[src/rtl/operand_loader_pkg.sv]
// Shared types and defaults for operand_loader and its button debouncers.
// Debouncer states use the fixed 2-bit encoding expected by the display-side tools.
package operand_loader_pkg;

  localparam int unsigned OP_W                    = 4;
  localparam int unsigned DEFAULT_DEBOUNCE_CYCLES = 250000;
  localparam int unsigned DEFAULT_CNT_W           = 18;

  typedef enum logic [1:0] {
    StIdle      = 2'd0,
    StArming    = 2'd1,
    StHeld      = 2'd2,
    StReleasing = 2'd3
  } deb_state_e;

endpackage

[src/rtl/btn_debounce.sv]
// Two-flop synchroniser plus debounce FSM for one active-high pushbutton.
// press pulses once per accepted press; held is high while the press is being held.
module btn_debounce
  import operand_loader_pkg::*;
#(
  parameter int unsigned DEBOUNCE_CYCLES = DEFAULT_DEBOUNCE_CYCLES,
  parameter int unsigned CNT_W           = DEFAULT_CNT_W
) (
  input  logic clk,
  input  logic rst,
  input  logic btn,
  output logic press,
  output logic held
);

  localparam logic [CNT_W-1:0] CntMax = CNT_W'(DEBOUNCE_CYCLES - 1);

  logic             meta_q, sync_q;
  deb_state_e       state_q, state_d;
  logic [CNT_W-1:0] cnt_q, cnt_d;

  always_ff @(posedge clk or negedge rst) begin
    if (!rst) begin
      meta_q  <= 1'b0;
      sync_q  <= 1'b0;
      state_q <= StIdle;
      cnt_q   <= '0;
    end else begin
      meta_q  <= btn;
      sync_q  <= meta_q;
      state_q <= state_d;
      cnt_q   <= cnt_d;
    end
  end

  always_comb begin
    state_d = state_q;
    cnt_d   = cnt_q;
    press   = 1'b0;
    unique case (state_q)
      StIdle: begin
        if (sync_q) begin
          state_d = StArming;
          cnt_d   = '0;
        end
      end
      StArming: begin
        if (!sync_q) begin
          state_d = StIdle;
        end else if (cnt_q == CntMax) begin
          state_d = StHeld;
          press   = 1'b1;
        end else begin
          cnt_d = cnt_q + CNT_W'(1);
        end
      end
      StHeld: begin
        if (!sync_q) begin
          state_d = StReleasing;
          cnt_d   = '0;
        end
      end
      StReleasing: begin
        // A bounce during release returns to HELD so no second press is produced.
        if (sync_q) begin
          state_d = StHeld;
        end else if (cnt_q == CntMax) begin
          state_d = StIdle;
        end else begin
          cnt_d = cnt_q + CNT_W'(1);
        end
      end
      default: state_d = StIdle;
    endcase
  end

  assign held = (state_q == StHeld);

endmodule

[src/rtl/operand_loader.sv]
// Turns switches and three debounced buttons into registered operands A/B with an update strobe.
// Optional auto-repeat on long holds: define OPERAND_LOADER_AUTOREPEAT_EN.
module operand_loader
  import operand_loader_pkg::*;
#(
  parameter int unsigned DEBOUNCE_CYCLES = DEFAULT_DEBOUNCE_CYCLES,
  parameter int unsigned CNT_W           = DEFAULT_CNT_W
`ifdef OPERAND_LOADER_AUTOREPEAT_EN
  ,
  parameter int unsigned HOLD_CYCLES     = 25000000,
  parameter int unsigned REPEAT_CYCLES   = 5000000
`endif
) (
  input  logic            clk,
  input  logic            rst,
  input  logic [OP_W-1:0] sw,
  input  logic            btn_a,
  input  logic            btn_b,
  input  logic            btn_clr,
  output logic [OP_W-1:0] A,
  output logic [OP_W-1:0] B,
  output logic            a_valid,
  output logic            b_valid,
  output logic            upd
);

  logic [OP_W-1:0] sw_meta_q, sw_sync_q;
  logic            press_a, press_b, press_clr;
  logic            held_a, held_b, held_clr;
  logic [OP_W-1:0] a_q, a_d, b_q, b_d;
  logic            a_valid_q, a_valid_d, b_valid_q, b_valid_d;
  logic            chg_q, upd_q;
  logic [1:0]      rep_fire;

  btn_debounce #(.DEBOUNCE_CYCLES(DEBOUNCE_CYCLES), .CNT_W(CNT_W)) u_deb_a (
    .clk  (clk),
    .rst  (rst),
    .btn  (btn_a),
    .press(press_a),
    .held (held_a)
  );

  btn_debounce #(.DEBOUNCE_CYCLES(DEBOUNCE_CYCLES), .CNT_W(CNT_W)) u_deb_b (
    .clk  (clk),
    .rst  (rst),
    .btn  (btn_b),
    .press(press_b),
    .held (held_b)
  );

  btn_debounce #(.DEBOUNCE_CYCLES(DEBOUNCE_CYCLES), .CNT_W(CNT_W)) u_deb_clr (
    .clk  (clk),
    .rst  (rst),
    .btn  (btn_clr),
    .press(press_clr),
    .held (held_clr)
  );

`ifdef OPERAND_LOADER_AUTOREPEAT_EN
  localparam int unsigned HoldW = $clog2(HOLD_CYCLES + 1);
  localparam int unsigned RepW  = $clog2(REPEAT_CYCLES + 1);
  localparam logic [HoldW-1:0] HoldMax = HoldW'(HOLD_CYCLES);
  localparam logic [RepW-1:0]  RepMax  = RepW'(REPEAT_CYCLES - 1);

  logic [1:0]            held_v, kill_q, kill_d;
  logic [1:0][HoldW-1:0] hold_cnt_q, hold_cnt_d;
  logic [1:0][RepW-1:0]  rep_cnt_q, rep_cnt_d;
  logic                  unused_held;

  assign held_v      = {held_b, held_a};
  assign unused_held = held_clr;

  // kill latches a clear seen mid-hold so repeats stay off until the button is let go.
  always_comb begin
    hold_cnt_d = hold_cnt_q;
    rep_cnt_d  = rep_cnt_q;
    kill_d     = kill_q;
    rep_fire   = 2'b00;
    for (int i = 0; i < 2; i++) begin
      if (!held_v[i]) begin
        hold_cnt_d[i] = '0;
        rep_cnt_d[i]  = '0;
        kill_d[i]     = 1'b0;
      end else if (press_clr || kill_q[i]) begin
        hold_cnt_d[i] = '0;
        rep_cnt_d[i]  = '0;
        kill_d[i]     = 1'b1;
      end else if (hold_cnt_q[i] != HoldMax) begin
        hold_cnt_d[i] = hold_cnt_q[i] + HoldW'(1);
      end else if (rep_cnt_q[i] == RepMax) begin
        rep_cnt_d[i] = '0;
        rep_fire[i]  = 1'b1;
      end else begin
        rep_cnt_d[i] = rep_cnt_q[i] + RepW'(1);
      end
    end
  end

  always_ff @(posedge clk or negedge rst) begin
    if (!rst) begin
      hold_cnt_q <= '0;
      rep_cnt_q  <= '0;
      kill_q     <= '0;
    end else begin
      hold_cnt_q <= hold_cnt_d;
      rep_cnt_q  <= rep_cnt_d;
      kill_q     <= kill_d;
    end
  end
`else
  logic unused_held;
  assign unused_held = ^{held_a, held_b, held_clr};
  assign rep_fire    = 2'b00;
`endif

  always_comb begin
    a_d       = a_q;
    b_d       = b_q;
    a_valid_d = a_valid_q;
    b_valid_d = b_valid_q;
    if (press_clr) begin
      a_d       = '0;
      b_d       = '0;
      a_valid_d = 1'b0;
      b_valid_d = 1'b0;
    end else begin
      if (press_a) begin
        a_d       = sw_sync_q;
        a_valid_d = 1'b1;
      end
      if (press_b) begin
        b_d       = sw_sync_q;
        b_valid_d = 1'b1;
      end
      if (rep_fire[0]) a_d = a_q + OP_W'(1);
      if (rep_fire[1]) b_d = b_q + OP_W'(1);
    end
  end

  always_ff @(posedge clk or negedge rst) begin
    if (!rst) begin
      sw_meta_q <= '0;
      sw_sync_q <= '0;
      a_q       <= '0;
      b_q       <= '0;
      a_valid_q <= 1'b0;
      b_valid_q <= 1'b0;
      chg_q     <= 1'b0;
      upd_q     <= 1'b0;
    end else begin
      sw_meta_q <= sw;
      sw_sync_q <= sw_meta_q;
      a_q       <= a_d;
      b_q       <= b_d;
      a_valid_q <= a_valid_d;
      b_valid_q <= b_valid_d;
      // Strobe trails the register write by one cycle; unchanged rewrites stay silent.
      chg_q     <= (a_d != a_q) || (b_d != b_q) || (a_valid_d != a_valid_q) ||
                   (b_valid_d != b_valid_q);
      upd_q     <= chg_q;
    end
  end

  assign A       = a_q;
  assign B       = b_q;
  assign a_valid = a_valid_q;
  assign b_valid = b_valid_q;
  assign upd     = upd_q;

endmodule

[config.mk]
export PLATFORM = asap7
export DESIGN_NAME = operand_loader
export DESIGN_NICKNAME = d
export VERILOG_FILES = /design/src/rtl/operand_loader_pkg.sv /design/src/rtl/btn_debounce.sv /design/src/rtl/operand_loader.sv
export SDC_FILE = /design/constraint.sdc
export NUM_CORES = 1
export LEC_CHECK = 0
export BUFFER_PORTS_ARGS = -buffer_cell BUFx2_ASAP7_75t_R
export CORE_MARGIN = 2.5
export CORE_UTILIZATION = 32
export CORNER = BC
export DETAILED_ROUTE_END_ITERATION = 6
export SLEW_MARGIN = 20
export SYNTH_ARGS = -nofsm -noshare
export SYNTH_HDL_FRONTEND = slang
export SYNTH_HIERARCHICAL = 1
export SYNTH_MINIMUM_KEEP_SIZE = 0
export SYNTH_SLANG_ARGS = --single-unit
[constraint.sdc]
# times in ps, capacitances in fF
create_clock -name clk -period 350 [get_ports clk]
set_clock_uncertainty 10 [all_clocks]
set_input_delay 70 -clock clk [delete_from_list [all_inputs] [get_ports clk]]
set_output_delay 70 -clock clk [all_outputs]
set_load 0.5 [all_outputs]
==> Word-level counts from Yosys, hierarchy flattened <==
Index checks and enable logic that the tools add are counted.
{ "word_totals": {"reg_bits": 86, "input_bits": 9, "word_cells": 125} }
{ "classes": {"add_sub_neg": 3, "n_eq_ne": 34, "muxes": 56, "n_reduce_logical": 12} }
{ "ops": {"columns": ["operator", "n"], "rows": [
  ["$mux 18", 15],
  ["$pmux 18 s4", 3],
  ["$add 18x1->18 const B", 3],
  ["$eq 18x18->1 const B", 3],
  ["$mux 2", 18],
  ["$pmux 2 s4", 3],
  ["$reduce_and 4->1", 6],
  ["$mux 4", 4],
  ["$mux 1", 13],
  ["$eq 2x2->1 const B", 6],
  ["$ne 2x1->1 const B", 6],
  ["$ne 2x2->1 const B", 6],
  ["$ne 3x1->1 const B", 3],
  ["$ne 3x3->1 const B", 3],
  ["$ne 4x4->1", 2],
  ["$eq 2x1->1 const B", 3],
  ["$logic_not 2->1", 3],
  ["$logic_or 1x1->1", 3],
  ["$ne 1x1->1", 2]
]} }

==> Logic depth before layout (Yosys ltp) <==
Gate-level depths: netlist of the first run.
{ "depth": {"word_depth": 10, "ltp_mapped": 10, "mapped_depth_nobuf": 9} }

==> By module <==
Netlist of the first run, hierarchy kept.
{ "modules_own_cells": {"columns": ["module", "n_inst", "cells_per_inst", "area_per_inst_um2", "seq_area_each_um2"], "rows": [
  ["btn_debounce at u_deb_a ...", 2, 116, 17.248, 8.340],
  ["btn_debounce at u_deb_clr", 1, 119, 17.788, 8.340],
  ["operand_loader", 1, 88, 13.268, 7.582]
]} }

==> Worst setup path after synthesis of the first run <==
Ideal clock, no wire load.
{ "synth_timing": {"path_type": "reg2reg", "from": "register u_deb_clr.cnt_q[11]", "to": "register chg_q", "setup_ps": 6.0, "arrival_ps": 254.5, "required_time_ps": 334.0, "setup_slack_ps": 79.5, "path_stages_with_launch": 11, "path_buffers": 1, "cell_sequence": "DFFASRHQNx1 -> BUFx2 -> AND4x1 -> AND5x1 -> AND3x1 -> AND3x1 -> NOR2x1 -> AND2x2 -> AO21x1 -> AO22x1 -> OR4x1"} }
{ "synth_via": {"elab_chain_cells": 9, "elab_cells_between_ends": 15} }
{ "synth_lines": {"columns": ["item", "line", "source"], "rows": [
  ["from (decl)", "btn_debounce.sv:20", "logic [CNT_W-1:0] cnt_q, cnt_d;"],
  ["from (signal assigned)", "btn_debounce.sv:32", "cnt_q <= cnt_d;"],
  ["$eq 18x18->1 *", "btn_debounce.sv:50", "end else if (cnt_q == CntMax) begin"],
  ["$mux 1 *", "btn_debounce.sv:50", null],
  ["$mux 1 *", "btn_debounce.sv:48", "if (!sync_q) begin"],
  ["$mux 1 *", "btn_debounce.sv:40", "unique case (state_q)"],
  ["named net press_clr", "operand_loader.sv:28", "logic press_a, press_b, press_clr;"],
  ["$mux 4", "operand_loader.sv:121", "if (press_clr) begin"],
  ["$ne 4x4->1", "operand_loader.sv:158", "chg_q <= (a_d != a_q) || (b_d != b_q) || (a_valid_d != a_valid_q) ||"],
  ["$logic_or 1x1->1 (2 in a row)", "operand_loader.sv:158", null],
  ["$logic_or 1x1->1 *", "operand_loader.sv:158", null],
  ["to (signal assigned)", "operand_loader.sv:158", null],
  ["to (decl)", "operand_loader.sv:32", "logic chg_q, upd_q;"]
]} }
The timed path passes the listed nets; every way through them passes the cells marked *.
A chain may end at the register's enable or synchronous reset.

==> Final worst setup path of the first run <==
Same ends and word-level chain as after synthesis.

==> reports/metrics.yaml, run 1 <==
outcome:
  status: "finished, final reports clean"
placed_design:
  dp_slack_ps: 56.6
  placed_area_um2: 72.3
  port_buffers: 19
  hpwlAfterDp_um: 843
  gp_congestion: 0.536
job:
  cap_violations: 0
die:
  die_y_um: 19.3
  floorplan.io_pins: 20
  core_um2: 199
  start_util: 0.327
  num_rows: 52
  die_w_um: 19.3
  die_area_um2: 372
routing:
  viasPerCell: 6.47
  avgRoutedWirePerCell_um: 1.78
  ant_nets: 0
  dr.pass1.iters: 3
  top_layer_used: "M5"
  drt_first_iter_violations: 126
  wl_m3_um: 567
  drt-total-wl_um: 1150
  drc: 0
  vias: 4179
  drt-m2-wl_um: 472
  m4WireLength_um: 81
setup_path:
  arrival_ps: 333
  critPathLaunchType: "register"
  critical_path_class: "reg -> reg"
  r2r-start: "u_deb_clr/cnt_q[11]"
  r2r_setup_slack_ps: 52
  endpoint: "chg_q"
  cp_data_required_time_ps: 385
  cp-startpoint: "u_deb_clr/cnt_q[11]"
  regToRegEndpoint: "chg_q"
  reg2reg_depth: 8
  critPathCaptureType: "register"
  crit_fanout: 12
final_layout:
  nets: 546
  drive_gt1_frac: 0.238
  diodes: 0
  design_area_um2: 74.3
  syn_to_final_growth_pct: 13.8
pwr:
  fin_total_pwr_w: 0.000537
  p_leak_nw: 33.8
  p_per_area_nw_per_um2: 7230
  max-vdd-ir-drop_mv: 2.78
sta:
  finalWorstSetupSlack_ps: 52.0
  slew_headroom: 0.650
  setup_violations: 0
  period_minus_slack_ps: 298
  drv_slew: 0
  fin_crit_sh: 0.852
  rsz0062_at_grt: "false"
  hold_viol: 0
  tightest_slew_ps: 112
  tns_ps: 0
  fmax_ghz: 3.36
global_route:
  overflow: 0
  grt_use_total: 0.0385
  grt_max_degree: 55
  grt_pass1_vias: 3980
  grt_pass1_wl_um: 1900
worst_hold_path:
  hold_path_class: "in -> reg"
clocking:
  cts_resized: 0
  clock_latency_ps: 49
  numCtsBuffers: 9
  clk_pin_slew_ps: 22
  cts-root-buf: "BUFx4"
  h-tree-depth: 3
  cts_hold_buf: 0
  cts_setup_buffers: 0
  cts_max_path_buffers: 2
  cts_tree: "built"
  clock_sinks: 86
synthesis:
  synth_warnings: 35
  synth_cells: 436
  syn_area_um2: 65.3
  avgSynthCellArea_um2: 0.150
[layout by cell type (no fill, tap or decap), drive strengths merged]
cell	instances
AND5	4
AOI211	4
AO31	1
TIEHI	86
AND4	13
OA21	11
OR2	14
AOI21	8
DFFASRHQN	86
AO21	13
INV	70
OR3	29
NAND2	29
AND3	20
OR4	16
BUF	31
AO221	1
XOR2	9
XNOR2	10
OAI21	16
OR5	10
AO22	6
CKINVDC	1
AND2	25
AO32	1
OA211	16
NOR2	8
NOR3	4
[layout make-up]
type                       instances  area [µm²]
clock inverter                     5       0.671
tie                               86        3.76
sequential                        86        32.6
fill                             980         125
multi-input combinational        268        28.4
tap                              104        3.03
timing repair buffer              20        1.53
inverter                          66        2.96
clock buffer                      11        1.33
[per-layer routing]
| layer | track usage | vias to the layer above |
|---|---|---|
| M3 | 0.0759 | 172 |
| M7 | 0 | - |
| M2 | 0.0872 | 2394 |
| M4 | 0.00972 | 17 |
| M1 | - | 1596 |
| M6 | 0 | 0 |
| M5 | 0.0150 | 0 |
[registers in the layout, indices dropped and copies added, names as in the netlist, 2 cells and up]
register,flops
u_deb_a/cnt_q,18
u_deb_b/cnt_q,18
u_deb_clr/cnt_q,18
A,4
B,4
sw_meta_q,4
sw_sync_q,4
u_deb_a/state_q,2
u_deb_b/state_q,2
u_deb_clr/state_q,2
[metrics by stage]
step	hold slack, ps	util	instances
finish	7.03	0.373	646
global route	2.42	0.373	646
floorplan	20.8	-	518
CTS	5.01	0.373	646
global placement	21.3	0.363	630
detailed placement	21.2	0.363	630
[worst min-delay path by stage]
| stage | from | to | slack (ps) | cells after the start |
|---|---|---|---|---|
| global route | sw[2] | sw_meta_q[2] | 2 | 1 |
| CTS | sw[2] | sw_meta_q[2] | 5 | 1 |
| detailed placement | u_deb_b/meta_q | u_deb_b/sync_q | 21 | 1 |
| floorplan | sw_meta_q[0] | sw_sync_q[0] | 21 | 1 |
| finish | sw[3] | sw_meta_q[3] | 7 | 1 |
| global placement | u_deb_b/meta_q | u_deb_b/sync_q | 21 | 1 |
[power breakdown]
group	switching, W	total (W)	leakage [nW]	internal, W
registers	0.0000127	0.000247	8.95	0.000234
logic	0.0000308	0.0000474	23.4	0.0000166
clock network	0.000139	0.000243	1.42	0.000104
total	0.000182	0.000537	33.8	0.000355
[critical path: stages (launching register included)]
cell and delay (ps):
DFFASRHQNx1 64, AND4x1 28, AND5x1 37, AND3x1 24, AND3x1 31, INVx1 31, AO21x1 23, AO22x1 19
OR4x1 25
No activity file was read; power rests on OpenSTA's default activity.
==> run 2: changes to the inputs <==
Settings changed: MAX_ROUTING_LAYER from default to M5.
==> run 2 against run 1 <==
Net effect: sequential share of layout area rose by 0.078 points; die area did not move; flip-flop and latch count did not move; utilization fell by 0.066 points; hold slack improved by 0.91 ps; sequential power barely moved; non-clock buffer count did not move.
==> reports/metrics.yaml, run 2 (synthesis results as in run 1) <==
global_route:
  grt_use_total: 0.0493
  grt_pass1_wl_um: 1880
  overflow: 0
  grt_pass1_vias: 3984
  grt_max_degree: 55
setup_path:
  critPathLaunchType: "register"
  r2r_setup_slack_ps: 55
  endpoint: "chg_q"
  r2r-start: "u_deb_clr/cnt_q[11]"
  arrival_ps: 329
  regToRegEndpoint: "chg_q"
  reg2reg_depth: 8
  critPathCaptureType: "register"
  cp_data_required_time_ps: 384
  crit_fanout: 12
  critical_path_class: "reg -> reg"
  cp-startpoint: "u_deb_clr/cnt_q[11]"
job:
  cap_violations: 0
routing:
  wl_m3_um: 559
  m4WireLength_um: 65
  drt-m2-wl_um: 474
  avgRoutedWirePerCell_um: 1.76
  vias: 4164
  viasPerCell: 6.45
  dr.pass1.iters: 2
  drc: 0
  drt-total-wl_um: 1130
  drt_first_iter_violations: 85
  ant_nets: 0
pwr:
  p_per_area_nw_per_um2: 7290
  p_switching_w: 0.000174
  max-vdd-ir-drop_mv: 2.25
  p_leak_nw: 33.8
  p_comb_frac: 0.087
  pwr-share-seq: 0.457
  intPower_w: 0.000367
  switching_share: 0.321
  power_frac_clock: 0.456
die:
  start_util: 0.327
  core_um2: 199
  die_y_um: 19.3
  die_area_um2: 372
  floorplan.io_pins: 20
  die_w_um: 19.3
  num_rows: 52
final_layout:
  reg_top3: "u_deb_a/cnt_q: 18 flops, u_deb_b/cnt_q: 18 flops, u_deb_clr/cnt_q: 18 flops"
  nets: 546
  multi_input_area_um2: 28.4
  seq_area_um2: 32.6
  diodes: 0
  final_cell_mix: "DFFASRHQNx1, TIEHIx1, INVx1"
  syn_to_final_growth_pct: 13.6
  drive_gt1_frac: 0.238
  fill_cells: 957
sta:
  worst_hold_slack_ps: 7.94
  hold_viol: 0
  finalWorstSetupSlack_ps: 54.6
  rsz0062_at_grt: "false"
  fmax_ghz: 3.39
  setup_violations: 0
  tns_ps: 0
  tightest_slew_ps: 115
  slew_headroom: 0.639
  drv_slew: 0
  fin_crit_sh: 0.844
  period_minus_slack_ps: 295
outcome:
  status: "finished, final reports clean"
clocking:
  clock_sinks: 86
  h-tree-depth: 3
  cts_setup_buffers: 0
  cts_max_path_buffers: 2
  clock_latency_ps: 49
  clk_pin_slew_ps: 20
  numCtsBuffers: 9
  cts-root-buf: "BUFx4"
  cts_resized: 0
  cts_hold_buf: 0
  cts_tree: "built"
placed_design:
  dp_slack_ps: 56.8
  port_buffers: 19
  hpwlAfterDp_um: 839
  gp_congestion: 0.575
worst_hold_path:
  min_path_cells: 1
  hold_path_class: "in -> reg"
## run 2: cell count changes in the layout (fill, tap and decap cells not counted)
cell	delta
INVx3	-2
BUFx2	+1
BUFx8	+1
CKINVDCx5p33	-1
INVx4	+1
## run 2: worst min path at each step
stage	start	end	slack (ps)
3_3_place_gp	u_deb_b/meta_q	u_deb_b/sync_q	21
5_1_grt	sw[2]	sw_meta_q[2]	4
4_1_cts	btn_b	u_deb_b/meta_q	6
2_1_floorplan	sw_meta_q[0]	sw_sync_q[0]	21
6_report	btn_b	u_deb_b/meta_q	8
3_5_place_dp	u_deb_b/meta_q	u_deb_b/sync_q	21
## run 2: per-stage QoR
stage | std cells | utilization | cell area, µm² | total power [W]
2_1_floorplan | 518 | - | 68.9 | 0.000289
3_3_place_gp | 630 | 0.363 | 72.3 | 0.000300
3_5_place_dp | 630 | 0.363 | 72.3 | 0.000301
4_1_cts | 646 | 0.372 | 74.2 | 0.000548
5_1_grt | 646 | 0.372 | 74.2 | 0.000562
6_report | 646 | 0.372 | 74.2 | 0.000541
## run 2: critical path: stages (launching register included)
cell,delay [ps]
DFFASRHQNx1,63
AND4x1,28
AND5x1,37
AND3x1,24
AND3x1,31
INVx1,31
AO21x1,23
AO22x1,18
OR4x1,25
## run 2: cell type report
class,count,share of cell area
tie,86,0.0507
sequential,86,0.439
clock inverter,3,0.00393
multi-input combinational,268,0.383
inverter,66,0.0399
timing repair buffer,20,0.0206
clock buffer,13,0.0212
tap,104,0.0409
## run 2: metal layers
metal / track usage / share of wire
M3: 0.0753 / 0.49
M5: 0.0154 / 0.031
M6: - / 0
M4: 0.00908 / 0.057
M2: 0.0848 / 0.42
M7: - / 0
## run 2: power by group through the flow
stage / registers, W / clock network (W) / logic, W
after floorplan: 0.000251 / 0 / 0.0000377
after global placement: 0.000254 / 0 / 0.0000467
after detailed placement: 0.000254 / 0 / 0.0000473
after CTS: 0.000247 / 0.000254 / 0.0000472
after global routing: 0.000248 / 0.000264 / 0.0000505
final: 0.000247 / 0.000246 / 0.0000472
==> run 3: changes to the inputs <==
Clock period 350 ps to 290 ps, I/O delays scaled along.
==> run 3 against run 2 <==
Net effect: routed wire length grew 1.8%; total power grew 19%; sequential share of layout area shrank 0.76 points; clock power grew 14%; global-route usage grew 0.097 points; combinational power grew 39%; non-clock buffer count grew 18; cell count grew 2.6%; first-iteration DRC count grew 93%; register-to-register slack lost 34 ps; sequential power grew 19%; critical endpoint unchanged.
==> reports/metrics.yaml, run 3 (synthesis results as in run 1) <==
outcome:
  status: "finished, final reports clean"
sta:
  finalWorstSetupSlack_ps: 20.8
  fmax_ghz: 3.72
  slew_headroom: 0.641
  tns_ps: 0
  fin_crit_sh: 0.928
  drv_slew: 0
  setup_violations: 0
  period_minus_slack_ps: 269
  hold_viol: 0
  rsz0062_at_grt: "false"
  tightest_slew_ps: 115
final_layout:
  syn_to_final_growth_pct: 15.6
  nets: 564
  diodes: 0
  reg_top3: "u_deb_a/cnt_q: 18 flops, u_deb_b/cnt_q: 18 flops, u_deb_clr/cnt_q: 18 flops"
  fill_cells: 948
  final_cell_mix: "DFFASRHQNx1, TIEHIx1, INVx1"
  drive_gt1_frac: 0.261
  multi_input_area_um2: 28.4
  seq_area_um2: 32.6
clocking:
  cts-root-buf: "BUFx4"
  cts_setup_buffers: 0
  clock_latency_ps: 49
  numCtsBuffers: 9
  cts_hold_buf: 7
  clock_sinks: 86
  h-tree-depth: 3
  clk_pin_slew_ps: 21
  cts_tree: "built"
  cts_max_path_buffers: 2
  cts_resized: 0
worst_hold_path:
  hold_path_class: "in -> reg"
  holdCritStartpoint: "btn_b"
placed_design:
  port_buffers: 19
  hpwlAfterDp_um: 858
  gp_congestion: 0.578
  dp_slack_ps: 25.0
setup_path:
  crit_top_cell: "AND3x1"
  cp-startpoint: "u_deb_clr/cnt_q[12]"
  cp_num_buf_inv: 1
  r2r_setup_slack_ps: 21
  cpMaxStageDelayCell: "DFFASRHQNx1"
  r2r-start: "u_deb_clr/cnt_q[12]"
  arrival_ps: 303
  cp_data_required_time_ps: 324
  critical_path_class: "reg -> reg"
  path_delay_family: "simple AND/OR/NAND/NOR gates"
  path_depth: 9
  max_stage_delay_ps: 55
  critPathLaunchType: "register"
  endpoint: "chg_q"
  crit_chain: "INVx1, AND5x1, AND3x1, AND3x1, NOR2x1, AND2x2, AO21x1, AO22x1, OR4x1"
  regToRegEndpoint: "chg_q"
  critPathCaptureType: "register"
  reg2reg_depth: 9
  crit_fanout: 6
global_route:
  overflow: 0
  grt_pass1_vias: 3986
  grt_max_degree: 35
  grt_pass1_wl_um: 1900
  grt_use_total: 0.0503
die:
  num_rows: 52
  die_area_um2: 372
  core_um2: 199
  die_y_um: 19.3
  start_util: 0.327
  die_w_um: 19.3
  floorplan.io_pins: 20
job:
  cap_violations: 0
routing:
  viasPerCell: 6.49
  drc: 0
  avgRoutedWirePerCell_um: 1.74
  vias: 4301
  drt_first_iter_violations: 164
  ant_nets: 0
  dr.pass1.iters: 3
  drt-total-wl_um: 1150
pwr:
  p_per_area_nw_per_um2: 8490
  p_leak_nw: 35.3
  max-vdd-ir-drop_mv: 2.73
  fin_total_pwr_w: 0.000641
[run 3: cell types whose count changed in the layout (fill, tap and decap cells not counted), sizes merged]
cell  before  now
BUF       33   49
INV       69   70
[run 3: where the power goes]
| group | switching (W) | internal [W] |
|---|---|---|
| combinational | 0.0000412 | 0.0000242 |
| sequential | 0.0000121 | 0.000283 |
| clock | 0.000158 | 0.000122 |
[run 3: how the worst min path moves through the flow]
stage	slack, ps	end	cells past startpoint
global placement	21	u_deb_b/sync_q	1
detailed placement	21	u_deb_b/sync_q	1
global route	4	sw_meta_q[0]	2
finish	7	u_deb_b/meta_q	2
CTS	6	u_deb_b/meta_q	2
floorplan	21	sw_sync_q[0]	1
[run 3: routing by layer]
layer	wire length, µm	track usage	share of wire	vias up
M1	-	-	-	1632
M2	478	0.0890	0.41	2489
M3	575	0.0756	0.50	156
M4	70	0.00877	0.061	24
M5	29	0.0149	0.025	0
M6	0	-	0	0
M7	0	-	0	-
[run 3: worst reg2reg max path, stage delays in order (launching register included)]
cell and delay [ps]:
DFFASRHQNx1 55, INVx1 16, AND5x1 36, AND3x1 25, AND3x1 32, NOR2x1 17, AND2x2 17, AO21x1 15
AO22x1 19, OR4x1 26
[run 3: final cells by class]
class | instances | share of cell area
multi-input combinational | 268 | 0.377
tap | 104 | 0.0402
tie | 86 | 0.0498
clock inverter | 4 | 0.00483
inverter | 66 | 0.0392
timing repair buffer | 38 | 0.0398
clock buffer | 11 | 0.0176
sequential | 86 | 0.432
[run 3: through the flow]
step                      hold WS [ps]   util  instance area, µm²  cells
after floorplan                   20.8      -                68.9    518
after detailed placement          21.1  0.368                73.3    641
final                             7.39  0.379                75.5    663
after CTS                         5.65  0.379                75.5    663
after global routing              4.06  0.379                75.5    663
after global placement            21.3  0.368                73.3    641
